### src/rtl/quot_res_recon_pkg.sv
// rtl/quot_res_recon_pkg.sv - shared types and constants for the divide-by-5 dividend reconstructor
package quot_res_recon_pkg;

    typedef enum logic [1:0] {
        ST_IDLE = 2'd0,
        ST_RUN  = 2'd1,
        ST_DONE = 2'd2
    } state_t;

    localparam int DIV_CONST     = 5;
    localparam int REM_W         = 3;
    localparam int W_DEFAULT     = 64;
    localparam int DIGIT_DEFAULT = 4;
    localparam int NDIGITS       = W_DEFAULT / DIGIT_DEFAULT;

    // Number of quotient digits processed for a given width/digit size.
    function automatic int ndigits(input int w, input int d);
        return w / d;
    endfunction

endpackage

### src/rtl/quot_res_recon_if.sv
// rtl/quot_res_recon_if.sv - operand/result handshake bundle for quot_res_recon
interface quot_res_recon_if #(
    parameter int W = 64
) ();
    import quot_res_recon_pkg::*;

    logic             in_valid;
    logic             in_ready;
    logic [W-1:0]     in_q;
    logic [REM_W-1:0] in_r;
    logic             out_valid;
    logic             out_ready;
    logic [W+2:0]     out_x;
    logic             out_err;
    logic             busy;

    modport master (
        output in_valid, in_q, in_r, out_ready,
        input  in_ready, out_valid, out_x, out_err, busy
    );

    modport slave (
        input  in_valid, in_q, in_r, out_ready,
        output in_ready, out_valid, out_x, out_err, busy
    );

endinterface

### src/rtl/quot_res_recon_mul5_digit.sv
// rtl/quot_res_recon_mul5_digit.sv - one digit of 5*d + carry-in, split into sum digit and carry-out
module mul5_digit
    import quot_res_recon_pkg::*;
#(
    parameter int DIGIT = 4
) (
    input  logic [DIGIT-1:0] d,
    input  logic [REM_W-1:0] cin,
    output logic [DIGIT-1:0] s,
    output logic [REM_W-1:0] cout
);

    localparam logic [DIGIT+REM_W-1:0] K = (DIGIT + REM_W)'(DIV_CONST);

    logic [DIGIT+REM_W-1:0] t;

    // 5*(2^DIGIT-1)+7 < 8*2^DIGIT, so DIGIT+3 bits hold the product without loss.
    always_comb begin
        t    = ({{REM_W{1'b0}}, d} * K) + {{DIGIT{1'b0}}, cin};
        s    = t[DIGIT-1:0];
        cout = t[DIGIT+REM_W-1:DIGIT];
    end

endmodule

### src/rtl/quot_res_recon.sv
// rtl/quot_res_recon.sv - rebuilds x = 5*q + r one quotient digit per cycle
module quot_res_recon
    import quot_res_recon_pkg::*;
#(
    parameter int W     = 64,
    parameter int DIGIT = 4
) (
    input logic              clk,
    input logic              rst,
    quot_res_recon_if.slave  bus
);

    localparam int ND = ndigits(W, DIGIT);
    localparam int IW = (ND > 1) ? $clog2(ND) : 1;
    localparam logic [IW-1:0] LAST_IDX = IW'(ND - 1);

    state_t           state_q, state_d;
    logic [W-1:0]     q_q, q_d;
    logic [W+2:0]     res_q, res_d;
    logic [REM_W-1:0] carry_q, carry_d;
    logic [IW-1:0]    idx_q, idx_d;
    logic             err_q, err_d;

    logic [DIGIT-1:0] dig_s;
    logic [REM_W-1:0] dig_c;

    // The quotient is shifted right each RUN cycle, so the current digit is always the low one.
    mul5_digit #(
        .DIGIT (DIGIT)
    ) u_mul5_digit (
        .d    (q_q[DIGIT-1:0]),
        .cin  (carry_q),
        .s    (dig_s),
        .cout (dig_c)
    );

    // State register and datapath flops; reset aborts any operation in flight.
    always_ff @(posedge clk or posedge rst) begin
        if (rst) begin
            state_q <= ST_IDLE;
            q_q     <= '0;
            res_q   <= '0;
            carry_q <= '0;
            idx_q   <= '0;
            err_q   <= 1'b0;
        end else begin
            state_q <= state_d;
            q_q     <= q_d;
            res_q   <= res_d;
            carry_q <= carry_d;
            idx_q   <= idx_d;
            err_q   <= err_d;
        end
    end

    // Next-state and datapath: capture in IDLE, one digit per RUN cycle, hold in DONE.
    always_comb begin
        state_d = state_q;
        q_d     = q_q;
        res_d   = res_q;
        carry_d = carry_q;
        idx_d   = idx_q;
        err_d   = err_q;

        case (state_q)
            ST_IDLE: begin
                if (bus.in_valid) begin
                    q_d     = bus.in_q;
                    carry_d = bus.in_r;
                    err_d   = (bus.in_r > REM_W'(DIV_CONST - 1));
                    idx_d   = '0;
                    state_d = ST_RUN;
                end
            end
            ST_RUN: begin
                res_d[DIGIT*idx_q +: DIGIT] = dig_s;
                q_d     = q_q >> DIGIT;
                carry_d = dig_c;
                idx_d   = idx_q + IW'(1);
                if (idx_q == LAST_IDX) begin
                    res_d[W+2:W] = dig_c;
                    state_d      = ST_DONE;
                end
            end
            ST_DONE: begin
                if (bus.out_ready) begin
                    state_d = ST_IDLE;
                end
            end
            default: begin
                state_d = ST_IDLE;
            end
        endcase
    end

    assign bus.in_ready  = (state_q == ST_IDLE);
    assign bus.out_valid = (state_q == ST_DONE);
    assign bus.busy      = (state_q != ST_IDLE);
    assign bus.out_x     = res_q;
    assign bus.out_err   = err_q;

endmodule

### src/flat_wrapper.sv
// flat-port wrapper written by rule: the top's interface ports become plain ports
module quot_res_recon_flat import quot_res_recon_pkg::*;
#(
    parameter int W     = 64,
    parameter int DIGIT = 4
)
  (clk, rst, bus_in_valid, bus_in_q, bus_in_r, bus_out_ready, bus_in_ready, bus_out_valid, bus_out_x, bus_out_err, bus_busy);
  quot_res_recon_if #(.W(W)) bus_i ();
  input logic clk;
  input logic rst;
  input wire logic [$bits(bus_i.in_valid)-1:0] bus_in_valid;
  input wire logic [$bits(bus_i.in_q)-1:0] bus_in_q;
  input wire logic [$bits(bus_i.in_r)-1:0] bus_in_r;
  input wire logic [$bits(bus_i.out_ready)-1:0] bus_out_ready;
  output wire logic [$bits(bus_i.in_ready)-1:0] bus_in_ready;
  output wire logic [$bits(bus_i.out_valid)-1:0] bus_out_valid;
  output wire logic [$bits(bus_i.out_x)-1:0] bus_out_x;
  output wire logic [$bits(bus_i.out_err)-1:0] bus_out_err;
  output wire logic [$bits(bus_i.busy)-1:0] bus_busy;
  assign bus_i.in_valid = bus_in_valid;
  assign bus_i.in_q = bus_in_q;
  assign bus_i.in_r = bus_in_r;
  assign bus_i.out_ready = bus_out_ready;
  assign bus_in_ready = bus_i.in_ready;
  assign bus_out_valid = bus_i.out_valid;
  assign bus_out_x = bus_i.out_x;
  assign bus_out_err = bus_i.out_err;
  assign bus_busy = bus_i.busy;
  quot_res_recon #(.W(W), .DIGIT(DIGIT)) u_core (.clk(clk), .rst(rst), .bus(bus_i));
endmodule
### config.mk
export PLATFORM = ihp-sg13g2
export DESIGN_NAME = quot_res_recon_flat
export DESIGN_NICKNAME = d
export VERILOG_FILES = /design/src/rtl/quot_res_recon_pkg.sv /design/src/rtl/quot_res_recon_if.sv /design/src/rtl/quot_res_recon_mul5_digit.sv /design/src/rtl/quot_res_recon.sv /design/src/flat_wrapper.sv
export SDC_FILE = /design/constraint.sdc
export NUM_CORES = 1
export LEC_CHECK = 0
export ABC_CLOCK_PERIOD_IN_PS = 9080
export BUFFER_PORTS_ARGS = -buffer_cell sg13g2_buf_1
export CAP_MARGIN = 20
export CELL_PAD_IN_SITES_DETAIL_PLACEMENT = 1
export CELL_PAD_IN_SITES_GLOBAL_PLACEMENT = 1
export CORE_ASPECT_RATIO = 1.1
export CORE_MARGIN = 17
export CORE_UTILIZATION = 48
export DETAILED_ROUTE_END_ITERATION = 12
export PLACE_DENSITY = 0.94
export SLEW_MARGIN = 10
export SYNTH_ARGS = -nofsm -noshare
export SYNTH_HDL_FRONTEND = slang
export SYNTH_SLANG_ARGS = --single-unit
### constraint.sdc
create_clock -name clk -period 9.08 [get_ports clk]
set_input_delay 0.908 -clock clk [delete_from_list [all_inputs] [get_ports clk]]
set_output_delay 0.908 -clock clk [all_outputs]
set_load 0.005 [all_outputs]
==> results of run 1 <==
-- layout by cell type, fill, tap and decap left out, drive strengths merged, types with 3 or more instances in the layout --
cell,n
inv,30
nand2,66
and2,61
nand3,4
a22oi,11
a21oi,67
nor3,10
o21ai,66
buf,267
dfrbpq,141
mux2,70
a21o,4
nand2b,5
xnor2,4
nand3b,3
nor2,25
nor2b,6
-- layout make-up --
cell class,instances,share of cell area
clock buffers,49,0.104
flip-flops and latches,141,0.476
repair buffers,218,0.109
multi-input cells,415,0.301
clock inverters,13,0.00487
inverters,17,0.00637
-- per-stage QoR --
stage | worst slack (ps) | utilization
2_1_floorplan | 5560 | -
3_3_place_gp | 6710 | 0.534
3_5_place_dp | 6600 | 0.534
4_1_cts | 6960 | 0.599
5_1_grt | 6820 | 0.599
6_report | 6940 | 0.599
-- per-layer routing --
metal	GRT usage	vias to the layer above
Metal1	-	2696
Metal2	0.273	2450
Metal3	0.136	63
Metal4	0.000615	0
Metal5	0	-
-- registers in the layout (all words and copies together) (netlist names) --
signal	cells
u_core.carry_q	3
u_core.bus.out_err	1
u_core.state_q	2
u_core.bus.out_x	67
u_core.q_q	64
u_core.idx_q	4
-- cell usage after synthesis --
cell | count | share of area
buf_1 | 39 | 0.024
a22oi_1 | 11 | 0.010
buf_4 | 2 | 0.0024
dfrbpq_1 | 141 | 0.58
nor4_1 | 1 | 0.00092
or4_1 | 1 | 0.0012
nand2b_1 | 5 | 0.0038
a21oi_1 | 67 | 0.051
buf_2 | 8 | 0.0061
nand4_1 | 2 | 0.0018
xnor2_1 | 4 | 0.0049
nand3_1 | 4 | 0.0031
nand2_1 | 66 | 0.040
xor2_1 | 2 | 0.0024
nor2b_1 | 6 | 0.0046
and2_2 | 1 | 0.00092
mux2_2 | 6 | 0.010
a221oi_1 | 2 | 0.0024
nor3_1 | 10 | 0.0076
o21ai_1 | 66 | 0.050
nand3b_1 | 3 | 0.0032
mux2_1 | 64 | 0.098
or2_1 | 2 | 0.0015
buf_8 | 3 | 0.0060
and2_1 | 60 | 0.046
nor4_2 | 1 | 0.0018
buf_16 | 1 | 0.0038
or3_1 | 2 | 0.0021
inv_1 | 17 | 0.0078
nor2_1 | 25 | 0.015
a21o_1 | 4 | 0.0043
-- power by group through the flow --
stage	sequential (mW)	combinational (mW)	clock (mW)
after global routing	1.35	0.832	0.791
after global placement	1.31	0.704	0
after CTS	1.33	0.758	0.759
after detailed placement	1.33	0.750	0
after floorplan	1.29	0.529	0
final	1.32	0.751	0.752
-- cell families (layout without fill, tap and decap cells) --
group / Yosys count / count (layout) / share of synthesized area
flops: 141 / 141 / 0.582
compound gates: 150 / 150 / 0.118
buf+inv: 70 / 297 / 0.0500
simple gates: 189 / 189 / 0.134
mux: 70 / 70 / 0.108
xor+xnor: 6 / 6 / 0.00734
-- critical path: stages --
cell     delay (ps)
buf_1            60
o21ai_1         280
buf_1           240
buf_1           190
buf_1           200
buf_1           150
buf_1           180
nand2_1         100
o21ai_1          60
-- worst max path at each step --
stage	endpoint	slack, ps	cells after the start	start
floorplan	u_core.bus.out_err	5560	1	rst
finish	u_core.q_q[40]	6940	9	bus_in_valid
global route	u_core.q_q[40]	6820	9	bus_in_valid
CTS	u_core.q_q[40]	6960	9	bus_in_valid
detailed placement	u_core.q_q[40]	6600	9	bus_in_valid
global placement	u_core.q_q[32]	6710	9	bus_in_valid
==> results.sh, run 1 <==
export IMPL_status="complete, but fails checks"
export IMPL_violations="fanout limit"
export IMPL_ant_nets=0
export IMPL_fp_dieArea_mm2=0.0366
export IMPL_setup_tns_ps=0
export IMPL_insertion_delay_ps=370
export IMPL_drv_fanout=1
export IMPL_seq_area_mm2=0.00691
export IMPL_initial_core_util=0.489
export IMPL_fmax_mhz=467
export IMPL_wl_per_cell_um=31.4
export IMPL_multi_input_area_mm2=0.00437
export IMPL_highest_layer="Metal4"
export IMPL_ys_ff_latch=141
export IMPL_maxSlewHeadroom=0.822
export IMPL_synthCells=626
export IMPL_worst_pin_slew_ps=447
export IMPL_nFillCells=1539
export IMPL_cp_start_kind="input pin"
export IMPL_syn_to_final_growth_pct=22.4
export IMPL_final_hold_viol_count=0
export IMPL_path_clk_slew_ps=30
export IMPL_cp_arrival_ps=2370
export IMPL_place_gp_congestion=0.537
export IMPL_num_vias=5209
export IMPL_vias_per_cell=6.11
export IMPL_final_nets=913
export IMPL_antenna_found_initial=0
export IMPL_comb_power_share=0.266
export IMPL_wl_metal4_um=290
export IMPL_root_buffer="buf_8"
export IMPL_ir_drop_uv=2580
export IMPL_grt_pass1_wl_um=40800
export IMPL_r2r_end="u_core.q_q[45]"
export IMPL_grt_ovfl_total=0
export IMPL_die_y_um=199
export IMPL_die_w_um=184
export IMPL_rr_worst_depth=10
export IMPL_cts_max_level=5
export IMPL_drc_errors=0
export IMPL_yosysSeqAreaShare=0.582
export IMPL_cp_required_ps=9300
export IMPL_synth_nets=697
export IMPL_taps=0
export IMPL_clock_sinks=141
export IMPL_synth_area_per_cell_um2=19.0
export IMPL_final_area_mm2=0.0145
export IMPL_powerDensity_mw_per_mm2=195
export IMPL_grt_pass1_vias=5525
export IMPL_hp_class="flop to flop"
export IMPL_hp_start="u_core.q_q[17]"
export IMPL_antenna_cells=0
export IMPL_coreArea_mm2=0.0243
export IMPL_route_metal3_wl_um=10700
export IMPL_firstDrtPassIters=4
export IMPL_hold_ws_ps=282
export IMPL_grt_max_degree=17
export IMPL_hold_end="u_core.q_q[17]"
export IMPL_p_switching_uw=756
export IMPL_portBuffers=141
export IMPL_min_path_cells=2
export IMPL_seqPwrFrac=0.468
export IMPL_rsz0062_at_grt="false"
export IMPL_post_cts_resized=0
export IMPL_pin_count=142
export IMPL_fin_crit_sh=0.236
export IMPL_swShare=0.267
export IMPL_drive_gt1_frac=0.0668
export IMPL_synth_distinct_cells=31
export IMPL_setup_worst_path_class="input pin to flop"
export IMPL_r2r_slack_ps=7120
export IMPL_p_total_mw=2.83
export IMPL_cts_hold_buf=0
export IMPL_cts_tree="built"
export IMPL_rows=43
export IMPL_drt_iter0_drc=261
export IMPL_pwr_share_clk=0.266
export IMPL_ys_warnings_count=1
export IMPL_cts_buffers=49
export IMPL_setup_viol_count_final=0
export IMPL_end_kind="flop"
export IMPL_grt_usage=0.0983
export IMPL_maxCapViolations=0
export IMPL_clock_skew_final_ps=10.2
export IMPL_internal_power_mw=2.07
export IMPL_maxSlewViolCount=0
export IMPL_wl_metal2_um=15700
export IMPL_dp_cells=791
export IMPL_syn_area_mm2=0.0119
export IMPL_path_max_fanout=8
export IMPL_clockBufferDepth=3
export IMPL_period_minus_slack_ps=2140
export IMPL_final_cells=853
export IMPL_cts_setup_buffers=0
export IMPL_p_leak_nw=622
export IMPL_placed_area_mm2=0.0129
export IMPL_finalWirelength_um=26800
export IMPL_timing_rr_start="u_core.state_q[1]"
export IMPL_dp_hpwl_um=20700
Note: power is estimated with default switching activity, not from simulation.
==> run 2: changes to the inputs <==
- ABC_CLOCK_PERIOD_IN_PS: 9080 -> 2050
- CORE_UTILIZATION: 48 -> 45
- PLACE_DENSITY: 0.94 -> 0.89
- clock period: 9.08 -> 2.05 ns (I/O delays scaled with it)
==> results.sh, run 2 (same netlist as run 1, synthesis figures left out) <==
export IMPL_cts_setup_buffers=0
export IMPL_antenna_cells=0
export IMPL_wl_metal2_um=15900
export IMPL_maxCapViolations=0
export IMPL_seq_area_mm2=0.00691
export IMPL_cts_max_level=5
export IMPL_dp_hpwl_um=21100
export IMPL_vias_per_cell=6.15
export IMPL_root_buffer="buf_8"
export IMPL_setup_viol_count_final=0
export IMPL_syn_to_final_growth_pct=22.8
export IMPL_grt_ovfl_total=0
export IMPL_drive_gt1_frac=0.0710
export IMPL_route_metal3_wl_um=11300
export IMPL_final_common_cell="buf_1"
export IMPL_worst_pin_slew_ps=513
export IMPL_p_leak_nw=711
export IMPL_die_y_um=204
export IMPL_r2r_end="u_core.bus.out_x[3]"
export IMPL_violations="fanout limit"
export IMPL_final_hold_viol_count=0
export IMPL_rsz0062_at_grt="false"
export IMPL_largest_register_ff_count=67
export IMPL_period_minus_slack_ps=1600
export IMPL_fp_dieArea_mm2=0.0386
export IMPL_powerDensity_mw_per_mm2=863
export IMPL_grt_pass1_wl_um=42800
export IMPL_setup_worst_path_class="flop to flop"
export IMPL_post_cts_resized=0
export IMPL_taps=0
export IMPL_pin_count=142
export IMPL_rows=44
export IMPL_nFillCells=1641
export IMPL_cts_tree="built"
export IMPL_r2r_slack_ps=450
export IMPL_maxSlewHeadroom=0.795
export IMPL_drv_fanout=1
export IMPL_hp_start="bus_in_q[60]"
export IMPL_path_max_fanout=7
export IMPL_grt_usage=0.0976
export IMPL_mostFrequentLayoutCells="buf_1 (221), dfrbpq_1 (141), a21oi_1 (67)"
export IMPL_initial_core_util=0.462
export IMPL_insertion_delay_ps=370
export IMPL_timing_final_ws_setup_ps=454
export IMPL_hp_class="input pin to flop"
export IMPL_antenna_found_initial=0
export IMPL_coreArea_mm2=0.0257
export IMPL_fmax_mhz=627
export IMPL_post_place_ws_ps=504
export IMPL_portBuffers=141
export IMPL_final_nets=919
export IMPL_hold_end="u_core.q_q[60]"
export IMPL_fin_crit_sh=0.779
export IMPL_drt_iter0_drc=289
export IMPL_setup_tns_ps=0
export IMPL_clockBufferDepth=3
export IMPL_place_gp_congestion=0.549
export IMPL_timing_rr_start="u_core.q_q[1]"
export IMPL_ant_nets=0
export IMPL_clock_skew_final_ps=9.23
export IMPL_maxSlewViolCount=0
export IMPL_drc_errors=0
export IMPL_cp_start_kind="flop"
export IMPL_status="complete, but fails checks"
export IMPL_path_clk_slew_ps=30
export IMPL_cp_arrival_ps=1850
export IMPL_die_w_um=189
export IMPL_cts_buffers=49
export IMPL_clock_sinks=141
export IMPL_ir_drop_uv=15500
export IMPL_grt_pass1_vias=5766
export IMPL_wl_metal4_um=497
export IMPL_firstDrtPassIters=4
export IMPL_cp_required_ps=2300
export IMPL_multi_input_area_mm2=0.00437
export IMPL_num_vias=5286
export IMPL_wl_per_cell_um=32.2
export IMPL_finalWirelength_um=27700
export IMPL_grt_max_degree=17
export IMPL_cts_hold_buf=0
export IMPL_min_path_cells=3
export IMPL_rr_worst_depth=7
export IMPL_end_kind="flop"
==> run 2: routing by layer <==
metal,global-route usage,share of wire,vias up
Metal2,0.268,0.58,2508
Metal5,0,0,-
Metal1,-,-,2691
Metal3,0.138,0.41,87
Metal4,0.000347,0.018,0
==> run 2: worst max-delay path, cell delays in order, from the launching register on <==
cell and delay (ps):
dfrbpq_1 230, buf_1 180, mux2_1 190, and2_1 90, nor4_2 150, xnor2_1 270, buf_1 230, mux2_2 150
==> run 2: power by group <==
group / switching [mW] / internal (mW)
sequential: 0.466 / 5.39
clock: 1.03 / 2.33
combinational: 1.90 / 1.47
==> run 2: metrics by stage <==
stage / hold slack [ps] / cells / utilization / cell area [um^2] / power (mW)
global route: 17.1 / 859 / 0.567 / 14600 / 13.2
finish: 23.9 / 859 / 0.567 / 14600 / 12.6
CTS: 8.82 / 859 / 0.567 / 14600 / 12.6
global placement: 271 / 797 / 0.506 / 13000 / 8.94
floorplan: 262 / 626 / - / 11900 / 8.05
detailed placement: 277 / 797 / 0.506 / 13000 / 9.20
==> run 2: area by class of cell <==
| class | count | area share |
|---|---|---|
| Multi-Input combinational cell | 415 | 0.300 |
| Clock buffer | 49 | 0.103 |
| Inverter | 17 | 0.00647 |
| Clock inverter | 13 | 0.00485 |
| Timing Repair Buffer | 224 | 0.112 |
| Sequential cell | 141 | 0.474 |
==> run 2: worst max-delay path by stage <==
stage | start | to | slack, ps | depth (start not counted)
3_5_place_dp | u_core.q_q[1] | u_core.bus.out_x[3] | 500 | 7
5_1_grt | u_core.state_q[1] | u_core.q_q[20] | 300 | 8
6_report | u_core.q_q[1] | u_core.bus.out_x[3] | 450 | 7
3_3_place_gp | u_core.q_q[1] | u_core.bus.out_x[35] | 560 | 7
2_1_floorplan | rst | u_core.bus.out_err | 410 | 1
4_1_cts | u_core.q_q[1] | u_core.bus.out_x[3] | 460 | 7
==> run 3: changes to the inputs <==
- ABC_AREA: default -> 1
- ABC_CLOCK_PERIOD_IN_PS: 2050 -> 1650
- CORE_UTILIZATION: 45 -> 44
- clock period: 2.05 -> 1.65 ns (I/O delays scaled with it)
==> results.sh, run 3 <==
export IMPL_status="complete, but fails checks"
export IMPL_violations="fanout limit"
export IMPL_setup_worst_path_class="flop to flop"
export IMPL_final_hold_viol_count=0
export IMPL_timing_final_ws_setup_ps=251
export IMPL_syn_to_final_growth_pct=29.0
export IMPL_rows=44
export IMPL_fin_crit_sh=0.848
export IMPL_drv_fanout=1
export IMPL_die_y_um=204
export IMPL_vias_per_cell=5.91
export IMPL_drive_gt1_frac=0.0970
export IMPL_pwr_share_clk=0.265
export IMPL_clock_skew_final_ps=28.8
export IMPL_yosysSeqAreaShare=0.595
export IMPL_drc_errors=0
export IMPL_cts_tree="built"
export IMPL_taps=0
export IMPL_synthCells=691
export IMPL_final_common_cell="buf_1"
export IMPL_root_buffer="buf_8"
export IMPL_ir_drop_uv=19700
export IMPL_worst_pin_slew_ps=268
export IMPL_synth_area_per_cell_um2=16.8
export IMPL_ys_warnings_count=1
export IMPL_synth_distinct_cells=25
export IMPL_setup_tns_ps=0
export IMPL_syn_area_mm2=0.0116
export IMPL_path_clk_slew_ps=30
export IMPL_insertion_delay_ps=380
export IMPL_final_nets=1029
export IMPL_grt_ovfl_total=0
export IMPL_grt_max_degree=17
export IMPL_grt_pass1_vias=5984
export IMPL_num_vias=5723
export IMPL_wl_per_cell_um=29.3
export IMPL_mostFrequentLayoutCells="buf_1 (216), dfrbpq_1 (141), nand2_1 (134)"
export IMPL_netlist_area_leader_share=0.595
export IMPL_seqPwrFrac=0.474
export IMPL_setup_viol_count_final=0
export IMPL_period_minus_slack_ps=1400
export IMPL_die_w_um=189
export IMPL_drt_iter0_drc=298
export IMPL_fp_dieArea_mm2=0.0386
export IMPL_finalWirelength_um=28400
export IMPL_place_gp_congestion=0.542
export IMPL_synth_area_leaders="dfrbpq_1 (60%), o21ai_1 (9.1%), nand2_1 (8.4%)"
export IMPL_ant_nets=0
export IMPL_comb_power_share=0.260
export IMPL_cp_required_ps=1880
export IMPL_grt_pass1_wl_um=41800
export IMPL_antenna_cells=0
export IMPL_hp_class="input pin to flop"
export IMPL_synth_ff_type="dfrbpq_1"
export IMPL_fmax_mhz=715
export IMPL_maxSlewViolCount=0
export IMPL_synth_top_area_cell="dfrbpq_1"
export IMPL_clockBufferDepth=3
export IMPL_p_switching_mw=4.52
export IMPL_pin_count=142
export IMPL_cts_max_level=5
export IMPL_maxSlewHeadroom=0.893
export IMPL_cts_buffers=49
export IMPL_ys_top_cells_by_count="dfrbpq_1 (141), nand2_1 (134), o21ai_1 (117)"
export IMPL_end_kind="flop"
export IMPL_synth_most_common_cell="dfrbpq_1"
export IMPL_largest_register_ff_count=67
export IMPL_initial_core_util=0.453
export IMPL_portBuffers=141
export IMPL_post_place_ws_ps=292
export IMPL_p_leak_nw=675
export IMPL_powerDensity_mw_per_mm2=1050
export IMPL_grt_usage=0.0940
export IMPL_clock_sinks=141
export IMPL_rsz0062_at_grt="false"
export IMPL_firstDrtPassIters=4
export IMPL_antenna_found_initial=0
export IMPL_path_max_fanout=7
export IMPL_cp_start_kind="flop"
export IMPL_maxCapViolations=0
export IMPL_swShare=0.289
export IMPL_synth_nets=762
export IMPL_ys_ff_latch=141
export IMPL_dp_hpwl_um=19900
export IMPL_internal_power_mw=11.1
export IMPL_nFillCells=1663
export IMPL_coreArea_mm2=0.0256
export IMPL_cp_arrival_ps=1630
run 3: cell count changes after synthesis, sizes merged, moves of 21 or more:
| cell | previous run | this run |
|---|---|---|
| nand2 | 66 | 159 |
| inv | 17 | 96 |
| and2 | 61 | 0 |
| mux2 | 70 | 12 |
| a21oi | 67 | 14 |
| o21ai | 66 | 117 |
| a22oi | 11 | 61 |
| buf | 53 | 32 |
run 3: worst max-delay path: stages, from the launching register on:
cell and delay [ps]:
dfrbpq_1 220, inv_2 50, nor2_1 130, buf_1 190, buf_1 180, buf_1 160
buf_1 150, nand2_1 90, a22oi_1 90
run 3: power by group through the flow:
| stage | clock network [mW] | logic [mW] | registers (mW) |
|---|---|---|---|
| after floorplan | 0 | 2.58 | 7.29 |
| after global placement | 0 | 3.76 | 7.40 |
| after detailed placement | 0 | 3.94 | 7.44 |
| after CTS | 4.17 | 4.02 | 7.43 |
| after global routing | 4.37 | 4.60 | 7.54 |
| final | 4.15 | 4.08 | 7.43 |
run 3: metal layers:
| metal | global-route usage | wire [um] | vias up |
|---|---|---|---|
| Metal1 | - | - | 2950 |
| Metal2 | 0.241 | 15700 | 2684 |
| Metal3 | 0.146 | 12100 | 87 |
| Metal4 | 0 | 505 | 2 |
| Metal5 | 0 | 6 | - |
run 3: path summary, 6_finish.rpt:
| kind | cells after the start | endpoint | slack, ps | start |
|---|---|---|---|---|
| setup / recovery | 8 | u_core.q_q[43] | 250 | u_core.state_q[0] |
| hold / removal | 3 | u_core.q_q[34] | 20 | bus_in_q[34] |
| setup reg to reg | 8 | u_core.q_q[43] | 250 | u_core.state_q[0] |
| hold reg to reg | 2 | u_core.q_q[29] | 280 | u_core.q_q[33] |
| max in group asynchronous | 4 | u_core.q_q[8] | 1080 | rst |
| min in group asynchronous | 3 | u_core.bus.out_x[8] | 200 | rst |
run 3: timing repair:
action | 4_1_cts | 5_1_grt
resized for setup | 0 | 0
hold buffers | 2 | 29
endpoints found under the hold margin | 2 | 29
setup buffers | 0 | 0
run 3: metrics by stage:
stage          std cells   util  instance area, um^2  total power [mW]  hold slack (ps)
2_1_floorplan        691      -                11600              9.87              264
3_3_place_gp         876  0.503                12900              11.2              275
3_5_place_dp         876  0.503                12900              11.4              281
4_1_cts              940  0.566                14500              15.6             3.32
5_1_grt              969  0.584                15000              16.5            -4.94
6_report             969  0.584                15000              15.7             24.1
run 3: logic make-up after synthesis:
group,Yosys count,share of synthesized area
AOI/OAI and AO/OA,192,0.159
xor gates and xnor gates,7,0.00876
buffers and inverters,128,0.0734
DFF,141,0.595
muxes,12,0.0188
and+or+nand+nor,211,0.144
run 3: final cells by class:
cell class	instances	area, um^2	area share
clock buffers	49	1500	0.100
clock inverters	13	70.8	0.00473
inverters	96	562	0.0376
multi-input cells	422	3840	0.257
flip-flops and latches	141	6910	0.461
repair buffers	248	2080	0.139
